File: src/rtl/shift_seq.sv
// Multi-cycle SLL/SRA/ROR sequencer: at most 3 bit positions per cycle on a 16-bit operand.
// Latency: result valid 1+ceil(amt/3) cycles after accept (1 for amt==0 or reserved op).
// Backpressure: result held in DONE until rsp_ready; req_ready only in IDLE; flush aborts.
module shift_seq (
    input  logic        clk,
    input  logic        rst,
    input  logic        flush,
    input  logic        req_valid,
    output logic        req_ready,
    input  logic [1:0]  req_op,
    input  logic [15:0] req_data,
    input  logic [3:0]  req_amt,
    output logic        rsp_valid,
    input  logic        rsp_ready,
    output logic [15:0] rsp_data,
    output logic        busy
);

    typedef enum logic [1:0] {
        IDLE  = 2'd0,
        SHIFT = 2'd1,
        DONE  = 2'd2
    } state_t;

    localparam logic [1:0] OP_SLL = 2'b00;
    localparam logic [1:0] OP_SRA = 2'b01;
    localparam logic [1:0] OP_ROR = 2'b10;
    localparam logic [1:0] OP_RSV = 2'b11;

    state_t      state;
    state_t      state_nxt;
    logic [15:0] work;
    logic [15:0] work_shifted;
    logic [3:0]  remaining;
    logic [3:0]  rem_nxt;
    logic [1:0]  op;
    logic [1:0]  step;
    logic        accept;

    // Step is clamped to what is left, so the counter can never wrap.
    always_comb begin
        step    = (remaining > 4'd3) ? 2'd3 : remaining[1:0];
        rem_nxt = remaining - {2'b00, step};
    end

    always_comb begin
        work_shifted = work;
        case (op)
            OP_SLL:  work_shifted = work << step;
            OP_SRA:  work_shifted = 16'($signed(work) >>> step);
            OP_ROR: begin
                case (step)
                    2'd1:    work_shifted = {work[0],   work[15:1]};
                    2'd2:    work_shifted = {work[1:0], work[15:2]};
                    2'd3:    work_shifted = {work[2:0], work[15:3]};
                    default: work_shifted = work;
                endcase
            end
            default: work_shifted = work;
        endcase
    end

    always_comb begin
        req_ready = (state == IDLE) && !rst;
        rsp_valid = (state == DONE);
        busy      = (state == SHIFT) || (state == DONE);
        rsp_data  = work;
        accept    = req_valid && req_ready && !flush;
    end

    always_comb begin
        state_nxt = state;
        case (state)
            IDLE: begin
                if (accept) begin
                    if (req_amt == 4'd0 || req_op == OP_RSV)
                        state_nxt = DONE;
                    else
                        state_nxt = SHIFT;
                end
            end
            SHIFT: begin
                if (rem_nxt == 4'd0)
                    state_nxt = DONE;
            end
            DONE: begin
                if (rsp_ready)
                    state_nxt = IDLE;
            end
            default: state_nxt = IDLE;
        endcase
        if (flush)
            state_nxt = IDLE;
    end

    always_ff @(posedge clk) begin
        if (rst) begin
            state     <= IDLE;
            work      <= 16'h0000;
            remaining <= 4'd0;
            op        <= OP_SLL;
        end else begin
            state <= state_nxt;
            if (accept) begin
                work      <= req_data;
                remaining <= req_amt;
                op        <= req_op;
            end else if (state == SHIFT && !flush) begin
                work      <= work_shifted;
                remaining <= rem_nxt;
            end
        end
    end

endmodule

File: config.mk
export PLATFORM = asap7
export DESIGN_NAME = shift_seq
export DESIGN_NICKNAME = d
export VERILOG_FILES = /design/src/rtl/shift_seq.sv
export SDC_FILE = /design/constraint.sdc
export NUM_CORES = 1
export LEC_CHECK = 0
export BUFFER_PORTS_ARGS = -buffer_cell BUFx3_ASAP7_75t_R
export CAP_MARGIN = 20
export CORE_AREA = 2 2 10.5 10.7
export CORNER = BC
export CTS_BUF_LIST = BUFx2_ASAP7_75t_R BUFx4_ASAP7_75t_R BUFx8_ASAP7_75t_R
export DETAILED_ROUTE_END_ITERATION = 8
export DIE_AREA = 0 0 12.5 12.7
export PLACE_DENSITY = 0.78
export SLEW_MARGIN = 30
export SYNTH_ARGS = -nofsm -noshare
export SYNTH_HDL_FRONTEND = slang
export SYNTH_SLANG_ARGS = --single-unit
File: constraint.sdc
# times in ps, capacitances in fF
create_clock -name clk -period 645 [get_ports clk]
set_input_delay 193.5 -clock clk [delete_from_list [all_inputs] [get_ports clk]]
set_output_delay 193.5 -clock clk [all_outputs]
set_load 2 [all_outputs]
---- Word level (Yosys, flattened, before mapping) ----
Cells that the tools add are included.
Widths: inputs -> output; s select.
word-level totals
  word-level logic and storage cells ...... 49
  bits in registers ....................... 24
  output and inout port bits .............. 19
  input bits .............................. 27
cells by class
  $add $sub $neg .......................... 1
  muxes and demuxes ....................... 12
  magnitude comparators ................... 1
  reduce and logical (&&, ||, !) cells .... 17
  eq/ne operators ......................... 12
  shift-type cells ........................ 2
operators by type and width
  cell                count
  $pmux 16 s3         2
  $mux 16             2
  $shl 16x2->16       1
  $sshr 16x2->16      1
  $eq 2x2->1 const B  5
  $mux 2              5
  $logic_not 4->1     2
  $mux 4              2
  $eq 2x1->1 const B  3
  $pmux 2 s3          1
  $reduce_and 3->1    2
  $ne 5x5->1 const B  1
  $gt 4x2->1 const B  1
  $logic_and 1x1->1   4
  $logic_not 2->1     2
  $ne 2x1->1 const B  2
  $reduce_bool 4->1   1
  $sub 4x2->4         1
  $logic_not 1->1     2
  $logic_or 1x1->1    2
  $ne 2x2->1 const B  1
  $reduce_bool 2->1   1
  $reduce_or 2->1     1

---- Logic depth before layout (Yosys ltp) ----
Gate-level depths: netlist of the first run.
  depth in word-level cells ............... 7
  depth in mapped cells ................... 8
  mapped depth without buffers ............ 5

---- Least setup slack after synthesis of the first run ----
OpenSTA, ideal clock, no wires.
  kind .................................... input to output
  from .................................... input rst
  to ...................................... output req_ready
  data arrival time ....................... 266.4 ps
  setup slack ............................. 185.1 ps
  stages .................................. 4
  required time ........................... 451.5 ps
  buffers on the path ..................... 2
  path through ............................ BUFx3 INVx1 BUFx2 AND3x1
on the way
  word-level cells in the longest chain between the ends .. 2
RTL lines
  element             RTL line  source
  start: declaration  6         input logic rst,
  $logic_not 1->1     64        req_ready = (state == IDLE) && !rst;
  $logic_and 1x1->1   64
  end: declaration    9         output logic req_ready,
No other way between the ends.

---- Worst setup path after layout of the first run ----
Same ends and word-level chain as after synthesis.

==> qor.csv, run 1 <==
metric,value,unit
status,finished clean,
CP Cell Sequence,BUFx3 > INVx1 > AND3x1 > BUFx3,
cell with the most instances after synthesis,AO21x1,
most frequent cell on the critical path,BUFx3,
Worst-Margin Slew,191,ps
Main synth FF type,DFFHQNx1,
Max-Cap Viols,0,
# diodes,0,
leakage,0.0248,µW
Crit-path slowest cell,INVx1,
worst vdd ir,1.00,mV
total wire length,931,µm
post-synth cell types,38,
Worst-path clk slew,33,ps
Pins Over Slew Limit,0,
Initial Util,0.541,
setup violators final,0,
final net count,368,
Final Wtd Congestion,0.576,
Sink Count,24,
Clock Tree Buf Depth,2,
Post-Route Skew,4.11,ps
CP Max Fanout,22,
clock insertion delay at the later pin of the skew report,39,ps
Placed Cells,398,
Min Hold Slack,58.8,ps
Final Hold Vio Count,0,
fraction of registers with async set/reset,0,
Relative slew margins,0.403,
post-DP HPWL,643,µm
chip width,12.5,µm
Worst EP arrival,300,ps
CTS root buf,BUFx2,
largest area contributor in the netlist,DFFHQNx1,
gr ovfl total,0,
final core occ,0.580,
HP Class,flip-flop to flip-flop,
fmax,2020,MHz
per-cell routed wire length,2.32,µm
Commonest cells post-synth,"AO21x1 (42), INVx1 (39), AOI21x1 (26)",
IO Port Bufs,45,
syn avg cell area,0.116,µm²
sequential area share after synthesis,0.183,
via count,3338,
Final period util,0.766,
Synth Net Count,357,
Post-Layout Cell Count,402,
CTS tree,done,
cts hold-fix bufs,0,
I/O pins,46,
CP max stage delay,49,ps
# Post-CTS Setup Buffers,0,
top cell family by delay on the critical path,buffers and inverters,
first-pass GRT wire length,1.48,mm
DR DRC count,0,
DRT Pass-1 Iters,4,
die height,12.7,µm
Num CTS Buffers,3,
Synth top area share,0.183,
Area Growth Syn to Fin,7.11,%
adder-cell share of the synthesized area,0,
GRT Util Overall,0.0693,
core area,70.5,µm²
pwr dens,4670,mW/mm²
critical path type,input pin to output pin,
Final Critical Period,494,ps
share of layout cells above drive strength 1,0.332,
# rows,31,
Startpoint Class,input pin,
XOR/XNOR share of the synthesized area,0.00840,
Simple-Gate Fraction of Synth Area,0.194,
DP Area,40.5,µm²
Compound-Gate Fraction of Synth Area,0.478,
largest net degree at the start of global routing,44,
YS warnings,1,
via/cell ratio,8.30,
number of synthesized register bits,24,
main combinational cell family by area after synthesis,compound AO/OA/AOI/OAI gates,
CP Data Required Time,452,ps
unrepaired setup endpoints after global routing,false,
Buf/Inv on CP,3,
Final Cell Area,40.9,µm²
Clock H-tree levels,1,
DRT iter0 DRCs,202,
Synth Instances,330,
vias in the first global route,2996,
post-CTS sizing,0,
Final TNS setup,0,ps
top post-synthesis cells by area,"DFFHQNx1 (18%), AO21x1 (9.6%), AOI21x1 (7.9%)",
Mapped Area,38.2,µm²
die area,159,µm²
Setup crit end kind,output pin,
Post-DRT Antenna Nets,0,
==> where the power goes <==
| group | leakage [µW] | switching, µW | internal (µW) |
|---|---|---|---|
| Clock | 0.000283 | 19.5 | 13.4 |
| Combinational | 0.0206 | 46.3 | 43.4 |
| Sequential | 0.00393 | 8.49 | 60.0 |
| Total | 0.0248 | 74.2 | 117 |
==> path summary, 6_finish.rpt <==
kind | from | end | slack, ps | cells past startpoint
setup / recovery | rst | req_ready | 151 | 4
hold / removal | rsp_data[14] | rsp_data[14] | 59 | 2
setup reg to reg | remaining[2] | rsp_data[0] | 307 | 5
hold reg to reg | rsp_data[14] | rsp_data[14] | 59 | 2
==> area by class of cell <==
type | count | area (µm²)
clock buffers | 4 | 0.394
fillers | 420 | 29.6
inverters | 40 | 1.78
multi-input cells | 227 | 26.0
flip-flops and latches | 24 | 7.00
well taps | 62 | 1.81
repair buffers | 45 | 3.94
==> logic make-up (layout without fill, tap and decap cells) <==
logic type | count (synthesis) | count (layout)
DFF | 24 | 24
xor gates and xnor gates | 2 | 2
buffers and inverters | 79 | 89
AOI/OAI and AO/OA | 150 | 150
and+or+nand+nor | 75 | 75
==> registers in the layout, summed over array words and instances (netlist names) <==
signal	flops
state	2
rsp_data	16
op	2
remaining	4
==> worst reg2reg max path: stages, from the launching register on <==
cell	delay, ps
DFFHQNx1	94
NAND3x2	120
AOI211x1	47
AND2x2	24
OR5x1	33
AO32x1	23
==> metal layers <==
layer  up-vias  track usage  routed length (µm)
M5           0       0.0183                  30
M2        1793        0.164                 346
M1        1254            -                   -
M3         263        0.134                 441
M7           -            0                   0
M4          28       0.0204                 113
M6           0            0                   0
==> stage by stage <==
| stage | power [µW] | setup slack, ps |
|---|---|---|
| after floorplan | 150 | 185 |
| after global placement | 159 | 154 |
| after detailed placement | 159 | 153 |
| after CTS | 190 | 153 |
| after global routing | 197 | 147 |
| final | 191 | 151 |
==> cell usage in the layout (no fill, tap or decap), types with 7 or more instances in the layout <==
cell type	count
AND2x2	14
OA21x2	8
DFFHQNx1	24
AOI211x1	16
BUFx3	45
AND3x1	9
AO32x1	7
AO21x1	42
INVx1	39
AOI21x1	26
NAND2x1	13
AND4x1	17
AOI22x1	11
OA211x2	20
AO222x2	9
(Power assumes the default switching activity.)
==> inputs of run 2 (changes only) <==
--- a/config.mk
+++ b/config.mk
@@ -5,14 +5,15 @@
 export SDC_FILE = /design/constraint.sdc
 export NUM_CORES = 1
 export LEC_CHECK = 0
+export ABC_AREA = 1
 export BUFFER_PORTS_ARGS = -buffer_cell BUFx3_ASAP7_75t_R
 export CAP_MARGIN = 20
-export CORE_AREA = 2 2 10.5 10.7
+export CORE_AREA = 2 2 11.2 11.4
 export CORNER = BC
 export CTS_BUF_LIST = BUFx2_ASAP7_75t_R BUFx4_ASAP7_75t_R BUFx8_ASAP7_75t_R
 export DETAILED_ROUTE_END_ITERATION = 8
-export DIE_AREA = 0 0 12.5 12.7
-export PLACE_DENSITY = 0.78
+export DIE_AREA = 0 0 13.2 13.4
+export PLACE_DENSITY = 0.79
 export SLEW_MARGIN = 30
 export SYNTH_ARGS = -nofsm -noshare
 export SYNTH_HDL_FRONTEND = slang
==> constraint.sdc (replaced) <==
# times in ps, capacitances in fF
create_clock -name clk -period 430 [get_ports clk]
set_input_delay 129 -clock clk [delete_from_list [all_inputs] [get_ports clk]]
set_output_delay 129 -clock clk [all_outputs]
set_load 2 [all_outputs]
==> qor.csv, run 2 <==
metric,value,unit,change
status,finished clean,,unchanged
Max-Cap Viols,0,,unchanged
max reg flops,16,,unchanged
total wire length,928,µm,was 931 µm
Min Hold Slack,51.6,ps,was 58.8 ps
Num CTS Buffers,3,,unchanged
DRT M2 WL,340,µm,was 346 µm
die height,13.4,µm,was 12.7 µm
most frequent cells in the layout,"AOI21x1 (75), NAND2x1 (72), OAI21x1 (63)",,"was BUFx3 (45), AO21x1 (42), INVx1 (39)"
top post-synthesis cells by area,"AOI21x1 (20%), OAI21x1 (17%), DFFHQNx1 (16%)",,"was DFFHQNx1 (18%), AO21x1 (9.6%), AOI21x1 (7.9%)"
via/cell ratio,6.88,,was 8.30
Post-DRT Antenna Nets,0,,unchanged
core area,83.8,µm²,was 70.5 µm²
per-cell routed wire length,1.86,µm,was 2.32 µm
Mapped Area,44.0,µm²,was 38.2 µm²
unrepaired setup endpoints after global routing,false,,unchanged
CP Cell Sequence,BUFx3 > NOR2x1 > BUFx3,,was BUFx3 > INVx1 > AND3x1 > BUFx3
grt M2 use,0.138,,was 0.164
Final Wtd Congestion,0.557,,was 0.576
Worst-path clk slew,32,ps,was 33 ps
routed wl M3,477,µm,was 441 µm
CP Data Required Time,301,ps,was 452 ps
syn avg cell area,0.110,µm²,was 0.116 µm²
Clock H-tree levels,1,,unchanged
leakage,0.0303,µW,was 0.0248 µW
Sink Count,24,,unchanged
Pins Over Slew Limit,0,,unchanged
M3 Use GR,0.140,,was 0.134
CTS root buf,BUFx2,,unchanged
largest net degree at the start of global routing,41,,was 44
# rows,34,,was 31
post-DP HPWL,708,µm,was 643 µm
fmax,3070,MHz,
sequential area share after synthesis,0.159,,was 0.183
Synth Instances,399,,was 330
largest area contributor in the netlist,AOI21x1,,was DFFHQNx1
CTS tree,done,,unchanged
# Post-CTS Setup Buffers,0,,unchanged
Crit-path slowest cell,BUFx3,,was INVx1
Post-Route Skew,3.84,ps,was 4.11 ps
Clock Tree Buf Depth,2,,unchanged
CP max stage delay,32,ps,was 49 ps
M4 GRT Util,0.0196,,was 0.0204
DP Worst Slack,74.7,ps,was 153 ps
Synth Net Count,426,,was 357
Final Critical Period,326,ps,
Final period util,0.758,,
DRT iter0 DRCs,51,,was 202
post-CTS sizing,0,,unchanged
busiest grt layer,M3,,was M2
DRT Pass-1 Iters,4,,unchanged
first-pass GRT wire length,1.55,mm,was 1.48 mm
YS warnings,1,,unchanged
Post-Layout Cell Count,499,,was 402
Synth top area share,0.199,,was 0.183
Initial Util,0.525,,was 0.541
Area Growth Syn to Fin,10.4,%,was 7.11%
Final Hold Vio Count,0,,unchanged
"most common cell after layout, fill and taps aside",AOI21x1,,was BUFx3
cell with the most instances after synthesis,AOI21x1,,was AO21x1
Startpoint Class,input pin,,unchanged
HP Class,flip-flop to flip-flop,,unchanged
critical path type,input pin to output pin,,unchanged
chip width,13.2,µm,was 12.5 µm
setup violators final,0,,unchanged
Final TNS setup,0,ps,unchanged
post-synth cell types,25,,was 38
final setup margin,104,ps,was 151 ps
clock insertion delay at the later pin of the skew report,39,ps,about the same
number of synthesized register bits,24,,unchanged
share of layout cells above drive strength 1,0.225,,was 0.332
cts hold-fix bufs,0,,unchanged
Relative slew margins,0.610,,was 0.403
gr ovfl total,0,,unchanged
WL M4,90,µm,was 113 µm
via count,3435,,was 3338
Setup crit end kind,output pin,,unchanged
I/O pins,46,,unchanged
final net count,460,,was 368
most frequent cell on the critical path,BUFx3,,unchanged
GRT Util Overall,0.0647,,was 0.0693
Worst-Margin Slew,125,ps,was 191 ps
worst vdd ir,1.79,mV,was 1.00 mV
IO Port Bufs,45,,unchanged
Commonest cells post-synth,"AOI21x1 (75), NAND2x1 (72), OAI21x1 (63)",,"was AO21x1 (42), INVx1 (39), AOI21x1 (26)"
# diodes,0,,unchanged
DR DRC count,0,,unchanged
Placed Cells,496,,was 398
vias in the first global route,3284,,was 2996
pwr dens,4870,mW/mm²,was 4670 mW/mm²
CP Max Fanout,20,,was 22
Main synth FF type,DFFHQNx1,,unchanged
die area,177,µm²,was 159 µm²
Fill cells,485,,was 420
Worst EP arrival,197,ps,was 300 ps
fraction of registers with async set/reset,0,,unchanged
## run 2: cell families after synthesis
| logic type | Yosys count | share of synthesized area |
|---|---|---|
| buffers and inverters | 70 | 0.0971 |
| AO/OA/AOI/OAI | 166 | 0.430 |
| flip-flops | 24 | 0.159 |
| AND/OR/NAND/NOR | 139 | 0.314 |
## run 2: power by group
| part | switching, µW | leakage (µW) | internal (µW) |
|---|---|---|---|
| combinational | 70.0 | 0.0262 | 36.4 |
| clock | 28.9 | 0.000130 | 9.64 |
| sequential | 3.55 | 0.00395 | 88.0 |
| total | 102 | 0.0303 | 134 |
## run 2: layout make-up
cell class | instances | area [µm²] | share of cell area
multi-input combinational | 305 | 32.7 | 0.674
sequential | 24 | 7.00 | 0.144
timing repair buffer | 51 | 4.52 | 0.0930
inverter | 48 | 2.13 | 0.0438
tap | 68 | 1.98 | 0.0408
clock buffer | 3 | 0.219 | 0.00450
## run 2: final timing paths
path / depth (start not counted) / slack [ps] / start / end
worst max-delay path: 3 / 104 / rst / req_ready
worst min-delay path: 2 / 52 / rsp_data[1] / rsp_data[1]
worst max register to register: 8 / 155 / remaining[2] / rsp_data[6]
worst min register to register: 2 / 52 / rsp_data[1] / rsp_data[1]
## run 2: metal layers
| metal | up-vias | share of wire |
|---|---|---|
| M7 | - | 0 |
| M6 | 0 | 0 |
| M5 | 0 | 0.022 |
| M4 | 22 | 0.097 |
| M3 | 167 | 0.51 |
| M2 | 1868 | 0.37 |
| M1 | 1378 | - |
## run 2: through the flow
stage               utilization  cell area (µm²)  power, µW
finish                    0.580             48.6        237
global route              0.580             48.6        245
CTS                       0.580             48.6        237
detailed placement        0.577             48.4        201
global placement          0.577             48.4        200
floorplan                     -             44.0        187
## run 2: worst max-delay path, delay by kind of cell
family	cells	cell delay (ps)
buf+inv	2	49
simple gates	1	17
==> inputs of run 3 (changes only) <==
==> constraint.sdc (replaced) <==
# times in ps, capacitances in fF
create_clock -name clk -period 270 [get_ports clk]
set_input_delay 81 -clock clk [delete_from_list [all_inputs] [get_ports clk]]
set_output_delay 81 -clock clk [all_outputs]
set_load 2 [all_outputs]
==> qor.csv, run 3 (same netlist as run 2, synthesis figures left out) <==
metric,value,unit,change
status,finished clean,,unchanged
gr ovfl total,0,,unchanged
final core occ,0.592,,was 0.580
GRT Util Overall,0.0633,,was 0.0647
cts hold-fix bufs,0,,unchanged
Num CTS Buffers,3,,unchanged
Final Wtd Congestion,0.549,,was 0.557
Critical path origin,state[1],,was rst
die height,13.4,µm,unchanged
total wire length,903,µm,was 928 µm
most frequent cells in the layout,"AOI21x1 (75), NAND2x1 (72), OAI21x1 (63)",,unchanged
worst vdd ir,2.65,mV,was 1.79 mV
Clock H-tree levels,1,,unchanged
Final Critical Period,247,ps,
Post-DRT Antenna Nets,0,,unchanged
final setup margin,23.5,ps,was 104 ps
DRT iter0 DRCs,68,,was 51
DP Worst Slack,27.3,ps,was 74.7 ps
first-pass GRT wire length,1.52,mm,was 1.55 mm
Relative slew margins,0.744,,was 0.610
post-CTS sizing,0,,unchanged
Setup crit end kind,output pin,,unchanged
post-DP HPWL,728,µm,was 708 µm
Reg-to-Reg Start,remaining[2],,unchanged
Worst-Margin Slew,81.9,ps,was 125 ps
pwr dens,8010,mW/mm²,was 4870 mW/mm²
Pins Over Slew Limit,0,,unchanged
Post-Route Skew,3.65,ps,was 3.84 ps
Final TNS setup,0,ps,unchanged
leakage,0.0315,µW,was 0.0303 µW
critical path type,flip-flop to output pin,,was input pin to output pin
per-cell routed wire length,1.78,µm,was 1.86 µm
Initial Util,0.525,,unchanged
Post-Layout Cell Count,508,,was 499
chip width,13.2,µm,unchanged
"most common cell after layout, fill and taps aside",AOI21x1,,unchanged
CP Data Required Time,189,ps,was 301 ps
final net count,468,,was 460
setup violators final,0,,unchanged
vias in the first global route,3302,,was 3284
routed wl M3,475,µm,was 477 µm
Placed Cells,504,,was 496
die area,177,µm²,unchanged
Startpoint Class,flip-flop,,was input pin
CP max stage delay,54,ps,was 32 ps
clock insertion delay at the later pin of the skew report,39,ps,about the same
Top Layer Used,M5,,unchanged
# Post-CTS Setup Buffers,0,,unchanged
WL M4,74,µm,was 90 µm
HP Class,flip-flop to flip-flop,,unchanged
Worst EP arrival,166,ps,was 197 ps
via/cell ratio,6.64,,was 6.88
Max-Cap Viols,0,,unchanged
via count,3373,,was 3435
core area,83.8,µm²,unchanged
Worst Hold Launch,rsp_data[1],,unchanged
largest net degree at the start of global routing,33,,was 41
unrepaired setup endpoints after global routing,false,,unchanged
CP Max Fanout,4,,was 20
Worst-path clk slew,34,ps,was 32 ps
Sink Count,24,,unchanged
max reg flops,16,,unchanged
CP Cell Sequence,INVx1 > NOR2x1 > OR2x2 > BUFx3,,was BUFx3 > NOR2x1 > BUFx3
Final period util,0.913,,
I/O pins,46,,unchanged
CTS root buf,BUFx2,,unchanged
IO Port Bufs,45,,unchanged
# diodes,0,,unchanged
Area Growth Syn to Fin,12.7,%,was 10.4%
Clock Tree Buf Depth,2,,unchanged
CTS tree,done,,unchanged
DRT M2 WL,335,µm,was 340 µm
fmax,4060,MHz,
DR DRC count,0,,unchanged
Crit-path slowest cell,DFFHQNx1,,was BUFx3
DRT Pass-1 Iters,2,,was 4
# rows,34,,unchanged
Final Hold Vio Count,0,,unchanged
Fill cells,523,,was 485
share of layout cells above drive strength 1,0.241,,was 0.225
[run 3: changes by cell type in the layout (fill, tap and decap cells not counted)]
cell / change
BUFx8: +1
BUFx6f: +2
BUFx3: +6
[run 3: cell type report]
cell class / instances / area (µm²) / area share
clock buffer: 4 / 0.394 / 0.00794
inverter: 48 / 2.13 / 0.0429
tap: 68 / 1.98 / 0.0400
sequential: 24 / 7.00 / 0.141
multi-input combinational: 305 / 32.7 / 0.660
timing repair buffer: 59 / 5.34 / 0.108
[run 3: power by group]
group / internal [µW] / switching (µW) / leakage (µW)
Combinational: 61.3 / 112 / 0.0273
Clock: 32.0 / 46.3 / 0.000283
Sequential: 140 / 5.67 / 0.00395
Total: 233 / 164 / 0.0315
[run 3: stage by stage]
stage	hold slack, ps	instance area (µm²)	total power (µW)
4_1_cts	52.7	49.6	399
6_report	52.7	49.6	397
3_5_place_dp	51.3	49.2	325
2_1_floorplan	48.7	44.0	297
5_1_grt	54.6	49.6	408
3_3_place_gp	49.8	49.2	323
[run 3: critical path: cells and delay by family (launching register included)]
kind                   cells  cell delay [ps]
AND/OR/NAND/NOR            2               40
buffers and inverters      2               33
flip-flops                 1               54
[run 3: worst paths after layout]
| path | end | slack [ps] | cells after the start |
|---|---|---|---|
| setup reg to reg | rsp_data[8] | 29 | 8 |
| setup / recovery | busy | 23 | 4 |
| hold reg to reg | rsp_data[1] | 53 | 2 |
| hold / removal | rsp_data[1] | 53 | 2 |
[run 3: per-layer routing]
metal | vias to the layer above | track usage
M1 | 1395 | -
M2 | 1824 | 0.132
M3 | 133 | 0.141
M4 | 21 | 0.0176
M5 | 0 | 0.0126
M6 | 0 | 0
M7 | - | 0
